===== src/rtl/c_bus_demux.sv =====
// c_bus_demux: one-entry write buffer that routes C-bus write-back data into R1..R14, TOTR and I
//
// Ports:
//   Clock, Resetn        rising-edge clock, asynchronous active-low reset
//   C_BUS_in [DATA_W]    write-back data
//   MUX1S [2]            destination source: 1 = RG1_out, 2 = MUX1D_out, 0/3 = none
//   RG1_out [DEST_W]     instruction-field destination code
//   MUX1D_out [DEST_W]   microcode destination code
//   WR_valid / WR_ready  write request handshake
//   HOLD                 stalls the commit stage
//   INC_TOTR             increments TOTR by one (a same-cycle commit to TOTR wins)
//   R1_out..R14_out      general registers
//   TOTR_out, I_out      total register, i register
//   WR_done              one-cycle pulse after a register write commits
//   BAD_dest             one-cycle pulse after a request with no legal destination
module c_bus_demux #(
  parameter int DATA_W = 16,
  parameter int DEST_W = 5
) (
  input  logic              Clock,
  input  logic              Resetn,
  input  logic [DATA_W-1:0] C_BUS_in,
  input  logic [1:0]        MUX1S,
  input  logic [DEST_W-1:0] RG1_out,
  input  logic [DEST_W-1:0] MUX1D_out,
  input  logic              WR_valid,
  output logic              WR_ready,
  input  logic              HOLD,
  input  logic              INC_TOTR,
  output logic [DATA_W-1:0] R1_out,
  output logic [DATA_W-1:0] R2_out,
  output logic [DATA_W-1:0] R3_out,
  output logic [DATA_W-1:0] R4_out,
  output logic [DATA_W-1:0] R5_out,
  output logic [DATA_W-1:0] R6_out,
  output logic [DATA_W-1:0] R7_out,
  output logic [DATA_W-1:0] R8_out,
  output logic [DATA_W-1:0] R9_out,
  output logic [DATA_W-1:0] R10_out,
  output logic [DATA_W-1:0] R11_out,
  output logic [DATA_W-1:0] R12_out,
  output logic [DATA_W-1:0] R13_out,
  output logic [DATA_W-1:0] R14_out,
  output logic [DATA_W-1:0] TOTR_out,
  output logic [DATA_W-1:0] I_out,
  output logic              WR_done,
  output logic              BAD_dest
);
  typedef enum logic {EMPTY, FULL} state_t;
  state_t            state_q, state_d;
  logic [DATA_W-1:0] buf_data_q, buf_data_d;
  logic [DEST_W-1:0] buf_dest_q, buf_dest_d;
  logic [DATA_W-1:0] r_q [1:14];
  logic [DATA_W-1:0] r_d [1:14];
  logic [DATA_W-1:0] totr_q, totr_d, i_q, i_d;
  logic              wr_done_q, wr_done_d, bad_dest_q, bad_dest_d;
  logic              sel_ok, accept, load, commit, legal;
  always_comb begin
    sel_ok     = MUX1S == 2'd1 || MUX1S == 2'd2;
    WR_ready   = state_q == EMPTY || !HOLD;
    accept     = WR_valid && WR_ready;
    load       = accept && sel_ok;
    commit     = state_q == FULL && !HOLD;
    legal      = (buf_dest_q >= DEST_W'(1) && buf_dest_q <= DEST_W'(15)) || buf_dest_q == DEST_W'(23);
    // a new load keeps the buffer full even while the old entry commits
    state_d    = load ? FULL : commit ? EMPTY : state_q;
    buf_data_d = load ? C_BUS_in : buf_data_q;
    buf_dest_d = load ? (MUX1S == 2'd1 ? RG1_out : MUX1D_out) : buf_dest_q;
    for (int n = 1; n <= 14; n++)
      r_d[n] = commit && buf_dest_q == DEST_W'(n) ? buf_data_q : r_q[n];
    // a commit to TOTR overrides a simultaneous increment
    totr_d     = commit && buf_dest_q == DEST_W'(15) ? buf_data_q :
                 INC_TOTR ? totr_q + DATA_W'(1) : totr_q;
    i_d        = commit && buf_dest_q == DEST_W'(23) ? buf_data_q : i_q;
    wr_done_d  = commit && legal;
    bad_dest_d = (commit && !legal) || (accept && !sel_ok);
  end
  always_ff @(posedge Clock or negedge Resetn) begin
    if (!Resetn) begin
      state_q    <= EMPTY;
      buf_data_q <= '0;
      buf_dest_q <= '0;
      for (int n = 1; n <= 14; n++) r_q[n] <= '0;
      totr_q     <= '0;
      i_q        <= '0;
      wr_done_q  <= 1'b0;
      bad_dest_q <= 1'b0;
    end else begin
      state_q    <= state_d;
      buf_data_q <= buf_data_d;
      buf_dest_q <= buf_dest_d;
      r_q        <= r_d;
      totr_q     <= totr_d;
      i_q        <= i_d;
      wr_done_q  <= wr_done_d;
      bad_dest_q <= bad_dest_d;
    end
  end
  assign R1_out   = r_q[1];
  assign R2_out   = r_q[2];
  assign R3_out   = r_q[3];
  assign R4_out   = r_q[4];
  assign R5_out   = r_q[5];
  assign R6_out   = r_q[6];
  assign R7_out   = r_q[7];
  assign R8_out   = r_q[8];
  assign R9_out   = r_q[9];
  assign R10_out  = r_q[10];
  assign R11_out  = r_q[11];
  assign R12_out  = r_q[12];
  assign R13_out  = r_q[13];
  assign R14_out  = r_q[14];
  assign TOTR_out = totr_q;
  assign I_out    = i_q;
  assign WR_done  = wr_done_q;
  assign BAD_dest = bad_dest_q;
endmodule


===== config.mk =====
export PLATFORM = asap7
export DESIGN_NAME = c_bus_demux
export DESIGN_NICKNAME = d
export VERILOG_FILES = /design/src/rtl/c_bus_demux.sv
export SDC_FILE = /design/constraint.sdc
export NUM_CORES = 1
export LEC_CHECK = 0
export ABC_AREA = 1
export BUFFER_PORTS_ARGS = -buffer_cell BUFx2_ASAP7_75t_R
export CORE_MARGIN = 1.5
export CORE_UTILIZATION = 58
export CORNER = BC
export CTS_BUF_LIST = BUFx2_ASAP7_75t_R BUFx4_ASAP7_75t_R BUFx8_ASAP7_75t_R
export DETAILED_ROUTE_END_ITERATION = 8
export PLACE_DENSITY = 0.84
export SLEW_MARGIN = 5
export SYNTH_ARGS = -nofsm -noshare
export SYNTH_HDL_FRONTEND = slang
export SYNTH_SLANG_ARGS = --single-unit
export TNS_END_PERCENT = 1

===== constraint.sdc =====
# times in ps, capacitances in fF
create_clock -name Clock -period 250 [get_ports Clock]
set_input_delay 25 -clock Clock [delete_from_list [all_inputs] [get_ports Clock]]
set_output_delay 25 -clock Clock [all_outputs]
set_load 5 [all_outputs]

* Yosys cells after proc, flatten, opt, wreduce, memory -nomap -nowiden
Index checks and enable logic that the tools add are counted.
Storage, ports and cells: memories 0, output and inout port bits 259, RAM bits 0, bits in latches 0, register bits 280, memory bits (read-only) 0, bits of input ports 33
Operators by class: reductions and logical operators 32, shift-type cells 0, div/mod/pow operators 0, bitwise operators 1, multiplexer cells 5, add/subtract/negate cells 1, multiply operators 0, equal/unequal tests 18, $lt $le $gt $ge 2
Operator list (number):
- 5-bit by 4-bit equality test with 1-bit output (second input constant) | 8
- 16-bit 2-to-1 mux | 2
- 1-bit logical AND | 23
- 5-bit by 3-bit equality test with 1-bit output (second input constant) | 4
- 16-bit by 1-bit adder with 16-bit output (second input constant) | 1
- 5-bit by 2-bit equality test with 1-bit output (second input constant) | 2
- 5-bit by 1-bit equality test with 1-bit output (second input constant) | 1
- 5-bit equality test (second input constant) | 1
- 5-bit by 1-bit greater-or-equal comparator with 1-bit output (second input constant) | 1
- 5-bit by 4-bit <= comparator with 1-bit output (second input constant) | 1
- 5-bit 2-to-1 mux | 1
- 1-bit logical OR | 4
- 2-bit nonzero test | 2
- 1-bit logical NOT | 3
- 2-bit by 1-bit equality test with 1-bit output (second input constant) | 1
- 2-bit equality test (second input constant) | 1
- 1-bit 2-to-1 mux | 2
- 1-bit NOT | 1

* Logic depth before layout (Yosys ltp)
Gate-level depths: netlist of run 1.
word-level depth 6, depth in mapped cells 7, gate-level depth less buffers 7

* Worst setup path after synthesis of run 1
No wires, ideal clock.
path type reg-to-reg, start reg buf_dest_q[1], end reg totr_q[1], in the netlist TOTR_out[1], library setup time 14.8 ps, cell stages (with the launch flop) 7, arrival time 175.0 ps, slack 60.2 ps, cell sequence DFFASRHQNx1 NOR2x2 AND4x2 BUFx6f AO21x2 NOR2x2 NOR2x2
Between the ends: longest elaborated chain between the ends 3
Ends and longest elaborated chain:
- start, declared | line 52 | logic [DEST_W-1:0] buf_dest_q, buf_dest_d;
- start signal, assigned | line 91 | buf_dest_q <= buf_dest_d;
- 5-bit by 4-bit equality test with 1-bit output * | line 72 | totr_d = commit && buf_dest_q == DEST_W'(15) ? buf_data_q :
- 1-bit logical AND * | line 72
- 16-bit 2-to-1 mux / 2-bit nonzero test (equally long branches)
- end signal, assigned | line 93 | totr_q <= totr_d;
- end, declared | line 55 | logic [DATA_W-1:0] totr_q, totr_d, i_q, i_d;
Mark *: on every way between the ends. The rest lies on a longest branch, timed or not. A chain may end at the register's enable or synchronous reset.

* Worst setup path in the final report of run 1
start reg state_q, end reg r_q (netlist bit R11_out[12])
Between the ends: longest elaborated chain between the ends 2
Ends and longest elaborated chain:
- start, declared | line 50 | state_t state_q, state_d;
- start signal, assigned | line 89 | state_q <= state_d;
- 1-bit logical AND | line 63 | commit = state_q == FULL && !HOLD;
- 1-bit logical AND | line 70 | r_d[n] = commit && buf_dest_q == DEST_W'(n) ? buf_data_q : r_q[n];
- end signal, assigned | line 92 | r_q <= r_d;
- end, declared | line 53 | logic [DATA_W-1:0] r_q [1:14];
No other way between the ends.

==> summary.md, run 1 <==
| Metric | Value |
|---|---|
| Die width | `21.4 um` |
| Max_slew headroom | `34.5%` |
| Largest net degree at the start of global routing | `58` |
| Crit Path Category | `register to register` |
| Combinational share of power | `46.7%` |
| Vias in the first global route | `12947` |
| Worst Tran Pin Value | `210 ps` |
| Final setup viols | `0` |
| DR WL M4 | `800 um` |
| Core area | `332 um^2` |
| Status | `finished clean` |
| Critical path fanouts, max | `11` |
| Cts hold-fix bufs | `97` |
| Reg2reg path depth | `7` |
| Hold depth | `5` |
| Clock Tree Root | `BUFx4` |
| M2 wire length | `1.48 mm` |
| TritonCTS buffer count | `31` |
| #FFs+latches synth | `280` |
| Htree depth | `1` |
| Final worst path period share | `86.0%` |
| Initial Util | `59.1%` |
| Worst reg2reg path startpoint | `state_q$_DFFE_PN0P_` |
| Post-synthesis cell area | `196 um^2` |
| Layout area overhead | `24.6%` |
| Cell variety after synth | `31` |
| Die area | `458 um^2` |
| WL M3 | `2.45 mm` |
| Setup crit end kind | `register` |
| Io pins | `292` |
| Drt via density | `6.63` |
| First-pass GRT wire length | `7.39 mm` |
| Post-CTS Setup Inserts | `0` |
| Clock Latency Late Sink | `77 ps` |
| Overall routing resource usage | `12.8%` |
| Overall power | `6.92 mW` |
| Sw Ratio | `43.4%` |
| Worst hold endpoint | `TOTR_out[9]$_DFFE_PN0P_` |
| CTS tree | `done` |
| Deepest clock path buffer count | `3` |
| Routed WL | `4.90 mm` |
| Critical path arrival | `275 ps` |
| Power share of the clock group | `18.6%` |
| Number of I/O port buffers | `291` |
| Leak pwr | `116 nW` |
| Fmax | `4650 MHz` |
| Share of post-route cells with drive strength above 1 | `28.2%` |
| Hpwl dp | `3.53 mm` |
| # rows | `67` |
| Startpoint type of the worst setup path | `register` |
| Max Cap Violations | `0` |
| TritonCTS Sinks | `280` |
| Gpl congestion | `0.584` |
| Register area share after synthesis | `54.0%` |
| Mean Syn Cell Area | `0.148 um^2` |
| Count of final hold-check violations | `0` |
| NetSw | `3.01 mW` |
| Post-CTS Resized | `0` |
| Area after DPL | `230 um^2` |
| Design Area, Final | `245 um^2` |
| Clock skew | `5.70 ps` |
| DRC errors left | `0` |
| RSZ-0062 raised after global routing | `false` |
| DR WL/cell | `2.28 um` |
| Peak VDD IR | `7.58 mV` |
| Worst r2r dst | `R11_out[12]$_DFFE_PN0P_` |
| Vias | `14278` |
| Hold Path Class | `primary input to register` |
| Max Transition Viols Final | `0` |
| Reg power frac | `34.7%` |
| ANT nets after route | `0` |
| CP Data Required Time | `310 ps` |
| Tmin final | `215 ps` |
| Worst-path clk slew | `13 ps` |
| Detailed-router iteration count before antenna repair | `5` |
| Die H | `21.4 um` |
| Pint | `3.92 mW` |
| Hold path start | `INC_TOTR` |
| Most frequent cells in the layout | `402 x BUFx2, 280 x DFFASRHQNx1, 280 x TIEHIx1` |
| Number of warnings issued by yosys | `1` |
| Reg-to-reg slack, setup | `35 ps` |
| Total gr overflow | `0` |
| Most common cell after layout, fill and taps aside | `BUFx2` |
| Setup TNS | `0 ps` |
| Pwr per Cell Area | `28300 nW/um^2` |
| N_diodes | `0` |
| Nets@finish | `2031` |
| Initial DRC Count | `297` |
| Synth Instances | `1329` |
==> worst max-delay path: stages (launching register included) <==
cell	delay, ps
DFFASRHQNx1	51
NOR2x2	20
AND2x4	20
AND3x4	23
NAND2x2	30
BUFx3	31
NAND2x1	12
OAI21x1	7
==> area by class of cell <==
class	count	area [um^2]
flip-flops and latches	280	106
fillers	1559	87.3
multi-input cells	687	69.2
repair buffers	442	33.9
tie cells	280	12.2
inverters	276	12.1
clock buffers	51	7.17
well taps	134	3.91
clock inverters	2	0.131
==> synth_stat cells (all sizes together) <==
cell type,count,area (um^2)
AND2,9,0.904
AND3,15,1.78
AND4,2,0.219
AO21,127,11.1
AOI21,8,0.933
BUF,85,8.94
DFFASRHQN,280,106
INV,276,12.1
NAND2,202,19.8
NAND3,3,0.481
NOR2,150,13.5
NOR3,3,0.481
OA21,1,0.102
OAI21,152,17.7
OR2,1,0.0875
OR3,2,0.175
OR4,2,0.204
TIEHI,1,0.0437
XNOR2,1,0.160
XOR2,9,1.44
==> power by group through the flow <==
stage	Sequential, mW	Clock, mW	Combinational, mW
detailed placement	2.43	0	3.18
floorplan	2.33	0	2.36
global placement	2.43	0	3.14
CTS	2.40	1.28	3.24
finish	2.40	1.29	3.23
global route	2.43	1.34	3.36
==> cells by family (layout without fill, tap and decap cells) <==
| group | Yosys count | in the layout | share of synthesized area, % |
|---|---|---|---|
| compound gates | 288 | 288 | 15.2 |
| xor+xnor | 10 | 10 | 0.816 |
| flops | 280 | 280 | 54.0 |
| buf+inv | 361 | 771 | 10.7 |
| simple gates | 389 | 389 | 19.2 |
| other cells | 1 | 280 | 0.0223 |
==> metal layers <==
layer / vias up / part of all wire, % / global-route usage, %
M4: 233 / 16 / 4.56
M3: 1291 / 50 / 26.9
M6: 0 / 0.061 / 0
M5: 2 / 3.5 / 2.60
M1: 5020 / - / -
M2: 7732 / 30 / 28.6
M7: - / 0 / 0
==> worst max path at each step <==
stage | start | endpoint | slack, ps | depth (start not counted)
2_1_floorplan | buf_dest_q[1]$_DFFE_PN0P_ | TOTR_out[1]$_DFFE_PN0P_ | 60 | 6
3_3_place_gp | state_q$_DFFE_PN0P_ | R11_out[1]$_DFFE_PN0P_ | 44 | 7
6_report | state_q$_DFFE_PN0P_ | R11_out[12]$_DFFE_PN0P_ | 35 | 7
4_1_cts | state_q$_DFFE_PN0P_ | R11_out[12]$_DFFE_PN0P_ | 36 | 7
3_5_place_dp | state_q$_DFFE_PN0P_ | R11_out[1]$_DFFE_PN0P_ | 42 | 7
5_1_grt | state_q$_DFFE_PN0P_ | R11_out[1]$_DFFE_PN0P_ | 32 | 7
==> metrics by stage <==
| stage | worst slack, ps | hold slack, ps | instances | util (%) |
|---|---|---|---|---|
| after detailed placement | 41.8 | 40.5 | 2002 | 69.4 |
| after CTS | 35.8 | 0.352 | 2152 | 73.7 |
| final | 35.0 | 3.94 | 2152 | 73.7 |
| after floorplan | 60.2 | 8.10 | 1608 | - |
| after global routing | 32.2 | 0.393 | 2152 | 73.7 |
| after global placement | 44.1 | 40.4 | 2002 | 69.4 |
Note: power is estimated with default switching activity, not from simulation.
==> run 2, diff against run 1 <==
RECOVER_POWER = 25   (was unset)
REMOVE_ABC_BUFFERS = 1   (was unset)
SLEW_MARGIN = 20   (was 5)
==> run 2 against run 1 <==
Effect of this change: clock-buffer cell count is 4 lower; power increased by 0.51%; worst hold slack improved by 4.9 ps; global-route usage decreased by 0.13 points; cell count is essentially flat; sequential share of layout area shrank 0.12 points; critical path depth did not move; critical endpoint is now buf_data_q[3]$_DFFE_PN0P_; worst setup slack got worse by 5.1 ps; via count is 0.87% lower; first-iteration DRC count grew 15%.
==> summary.md, run 2 (synthesis results as in run 1) <==
| Metric | Value |
|---|---|
| Io pins | `292` |
| DRC errors left | `0` |
| Max_slew headroom | `55.5%` |
| Post-CTS Resized | `0` |
| First-pass GRT wire length | `7.37 mm` |
| Tmin final | `220 ps` |
| RSZ-0062 raised after global routing | `false` |
| Core area | `332 um^2` |
| Number of I/O port buffers | `291` |
| N_diodes | `0` |
| Gpl congestion | `0.573` |
| Initial DRC Count | `341` |
| CTS tree | `done` |
| Area after DPL | `230 um^2` |
| Setup TNS | `0 ps` |
| Fill count | `1587` |
| TritonCTS buffer count | `31` |
| Hold path start | `C_BUS_in[8]` |
| Share of post-route cells with drive strength above 1 | `28.2%` |
| Detailed-router iteration count before antenna repair | `4` |
| Critical path fanouts, max | `33` |
| Die width | `21.4 um` |
| Die area | `458 um^2` |
| Total gr overflow | `0` |
| Final Util | `73.9%` |
| Largest net degree at the start of global routing | `68` |
| ANT nets after route | `0` |
| Peak VDD IR | `7.27 mV` |
| Clock Tree Root | `BUFx4` |
| Worst reg2reg path startpoint | `state_q$_DFFE_PN0P_` |
| DR WL/cell | `2.26 um` |
| Htree depth | `1` |
| Register Area | `106 um^2` |
| Leak pwr | `117 nW` |
| Design Area, Final | `246 um^2` |
| Layout area overhead | `25.0%` |
| CP Data Required Time | `312 ps` |
| Post-CTS Setup Inserts | `0` |
| Clock skew | `6.58 ps` |
| Non-filler cells in the finished layout | `2151` |
| Vias | `14154` |
| Drt via density | `6.58` |
| TritonCTS Sinks | `280` |
| Status | `finished clean` |
| Worst-path clk slew | `13 ps` |
| Initial Util | `59.1%` |
| Deepest clock path buffer count | `3` |
| Critical path arrival | `282 ps` |
| Crit Path Category | `register to register` |
| Pwr per Cell Area | `28300 nW/um^2` |
| Routed WL | `4.87 mm` |
| Dpl cells | `1997` |
| Most frequent cells in the layout | `407 x BUFx2, 280 x DFFASRHQNx1, 280 x TIEHIx1` |
| Hpwl dp | `3.46 mm` |
| Overall routing resource usage | `12.7%` |
| # rows | `67` |
| Most common cell after layout, fill and taps aside | `BUFx2` |
| Max Cap Violations | `0` |
| Clock Latency Late Sink | `77 ps` |
| Worst Tran Pin Value | `143 ps` |
| Count of final hold-check violations | `0` |
| Crit. Startpoint | `state_q$_DFFE_PN0P_` |
| Die H | `21.4 um` |
| Final worst path period share | `88.0%` |
| Multi-input logic area | `69.2 um^2` |
| Nets@finish | `2030` |
| Fmax | `4540 MHz` |
| Final setup viols | `0` |
| Hold Path Class | `primary input to register` |
| Max Transition Viols Final | `0` |
| Overall power | `6.96 mW` |
| Startpoint type of the worst setup path | `register` |
| Setup crit end kind | `register` |
| Vias in the first global route | `12894` |
## run 2: stage by stage
| stage | worst slack (ps) | hold WS, ps |
|---|---|---|
| after floorplan | 5.33 | 8.10 |
| after CTS | 35.0 | 4.28 |
| after detailed placement | 41.2 | 39.9 |
| after global placement | 43.6 | 39.8 |
| after global routing | 27.6 | 4.70 |
| final | 29.9 | 8.88 |
## run 2: routing by layer
metal	vias to the layer above	global-route usage, %	wire length (um)
M1	5018	-	-
M2	7668	28.4	1520
M3	1247	26.9	2450
M4	219	3.95	724
M5	2	2.66	180
M6	0	0	0
M7	-	0	0
## run 2: what timing repair did
item	in CTS	in global routing
hold buffers	99	0
setup endpoints to repair	0	0
endpoints found under the hold margin	103	0
## run 2: worst paths after layout
check	end	slack [ps]	cells past startpoint
worst max register to register	buf_data_q[3]$_DFFE_PN0P_	30	7
worst max-delay path	buf_data_q[3]$_DFFE_PN0P_	30	7
max in group asynchronous	R13_out[10]$_DFFE_PN0P_	172	6
worst min-delay path	buf_data_q[8]$_DFFE_PN0P_	9	6
min in group asynchronous	R9_out[15]$_DFFE_PN0P_	20	5
worst min register to register	R1_out[4]$_DFFE_PN0P_	48	2
## run 2: final cells by class
cell class	count	area share, %
Clock buffer	47	2.93
Clock inverter	6	0.160
Inverter	276	4.94
Multi-Input combinational cell	687	28.2
Sequential cell	280	43.2
Tap cell	134	1.59
Tie cell	280	4.99
Timing Repair Buffer	441	14.0
## run 2: critical path, cell delays in order (launching register included)
cell	delay [ps]
DFFASRHQNx1	52
INVx2	12
NAND2x2	9
AND2x2	23
AND2x4	29
INVx1	34
AO21x1	19
BUFx2	13
## run 2: report_power, final
part | internal [mW] | switching (mW) | total [mW]
combinational | 1.10 | 2.12 | 3.22
clock | 0.729 | 0.595 | 1.32
sequential | 2.12 | 0.297 | 2.42
total | 3.94 | 3.01 | 6.96
==> run 3, diff against run 2 <==
CORE_UTILIZATION = 59   (was 58)
PLACE_DENSITY = 0.85   (was 0.84)
clock period = 270 ps   (was 250 ps; I/O delays follow)
==> run 3 against run 2 <==
Effect of this change: largest power group unchanged; routed wire length fell by 2.2%; critical path depth is 2 lower; clock-buffer cell count grew 4; cell count shrank 0.60%; first-iteration DRC count rose by 34%; global-route usage decreased by 0.19 points; worst hold slack worse by 4.2 ps.
==> summary.md, run 3 (synthesis results as in run 1) <==
| Metric | Value |
|---|---|
| Status | `finished clean` |
| Clock Tree Root | `BUFx4` |
| DRC errors left | `0` |
| N_diodes | `0` |
| Post-CTS Resized | `0` |
| Startpoint type of the worst setup path | `register` |
| Critical path arrival | `283 ps` |
| Most frequent cells in the layout | `410 x BUFx2, 280 x DFFASRHQNx1, 280 x TIEHIx1` |
| Deepest clock path buffer count | `3` |
| Overall power | `6.35 mW` |
| Total gr overflow | `0` |
| Clock skew | `6.78 ps` |
| Leak pwr | `114 nW` |
| Initial Util | `59.7%` |
| TritonCTS buffer count | `31` |
| Overall routing resource usage | `12.5%` |
| Most common cell after layout, fill and taps aside | `BUFx2` |
| Max Cap Violations | `0` |
| # rows | `67` |
| ANT nets after route | `0` |
| Setup TNS | `0 ps` |
| CP Data Required Time | `329 ps` |
| Largest net degree at the start of global routing | `55` |
| Clock Latency Late Sink | `77 ps` |
| Fill count | `1655` |
| Worst Tran Pin Value | `192 ps` |
| Htree depth | `1` |
| Layout area overhead | `23.7%` |
| CTS tree | `done` |
| Die width | `21.2 um` |
| Detailed-router iteration count before antenna repair | `4` |
| Hold Path Class | `primary input to register` |
| Max Transition Viols Final | `0` |
| Peak VDD IR | `6.33 mV` |
| Nets@finish | `2016` |
| Setup crit end kind | `register` |
| Max_slew headroom | `40.1%` |
| First-pass GRT wire length | `7.18 mm` |
| Final setup viols | `0` |
| Critical path fanouts, max | `19` |
| Initial DRC Count | `457` |
| Hpwl dp | `3.39 mm` |
| Drt via density | `6.50` |
| Pwr per Cell Area | `26100 nW/um^2` |
| Gpl congestion | `0.573` |
| Design Area, Final | `243 um^2` |
| Cts hold-fix bufs | `94` |
| Core area | `329 um^2` |
| Io pins | `292` |
| Crit Path Category | `register to register` |
| Final worst path period share | `82.7%` |
| Share of post-route cells with drive strength above 1 | `27.7%` |
| RSZ-0062 raised after global routing | `false` |
| Die H | `21.2 um` |
| DR WL/cell | `2.23 um` |
| Fmax | `4480 MHz` |
| Routed WL | `4.76 mm` |
| Vias | `13905` |
| Worst-path clk slew | `13 ps` |
| TritonCTS Sinks | `280` |
| Area after DPL | `229 um^2` |
| Post-CTS Setup Inserts | `0` |
| Reg-to-reg slack, setup | `47 ps` |
| Die area | `451 um^2` |
| Count of final hold-check violations | `0` |
| Vias in the first global route | `12480` |
| Tmin final | `223 ps` |
| Number of I/O port buffers | `291` |
## run 3: per-layer routing
metal | vias up | share of wire [%] | track usage [%] | routed length (um)
M1 | 4991 | - | - | -
M2 | 7581 | 31 | 27.3 | 1490
M3 | 1119 | 52 | 27.1 | 2470
M4 | 214 | 13 | 3.88 | 629
M5 | 0 | 3.5 | 2.68 | 169
M6 | 0 | 0 | 0 | 0
M7 | - | 0 | 0 | 0
## run 3: worst paths after layout
kind | startpoint | endpoint | cells after the start
setup / recovery | buf_dest_q[1]$_DFFE_PN0P_ | R10_out[9]$_DFFE_PN0P_ | 5
hold / removal | INC_TOTR | TOTR_out[9]$_DFFE_PN0P_ | 4
setup reg to reg | buf_dest_q[1]$_DFFE_PN0P_ | R10_out[9]$_DFFE_PN0P_ | 5
hold reg to reg | R1_out[4]$_DFFE_PN0P_ | R1_out[4]$_DFFE_PN0P_ | 2
max in group asynchronous | Resetn | R7_out[9]$_DFFE_PN0P_ | 5
min in group asynchronous | Resetn | I_out[10]$_DFFE_PN0P_ | 5
## run 3: layout make-up
class	instances	area, um^2	area share (%)
Multi-Input combinational cell	687	69.2	28.5
Tap cell	134	3.91	1.61
Sequential cell	280	106	43.7
Inverter	276	12.1	4.99
Tie cell	280	12.2	5.04
Clock buffer	51	6.87	2.83
Clock inverter	3	0.190	0.0780
Timing Repair Buffer	427	32.3	13.3
## run 3: worst max-delay path, stage by stage (launching register included)
cell and delay [ps]:
DFFASRHQNx1 61, NOR2x1 40, NAND2x2 53, BUFx6f 30
NAND2x1 10, OAI21x1 6
## run 3: through the flow
| step | cells | setup WS, ps | utilization [%] | hold WS [ps] |
|---|---|---|---|---|
| 2_1_floorplan | 1523 | 25.3 | - | 10.1 |
| 3_3_place_gp | 1990 | 57.0 | 69.7 | 40.7 |
| 3_5_place_dp | 1990 | 53.3 | 69.7 | 40.3 |
| 4_1_cts | 2138 | 50.9 | 73.9 | 1.68 |
| 5_1_grt | 2138 | 41.0 | 73.8 | 1.40 |
| 6_report | 2138 | 46.8 | 73.8 | 4.67 |
## run 3: report_power, final
group          switching, mW  internal (mW)
clock                  0.539          0.619
sequential             0.323           1.96
combinational           1.90          0.999
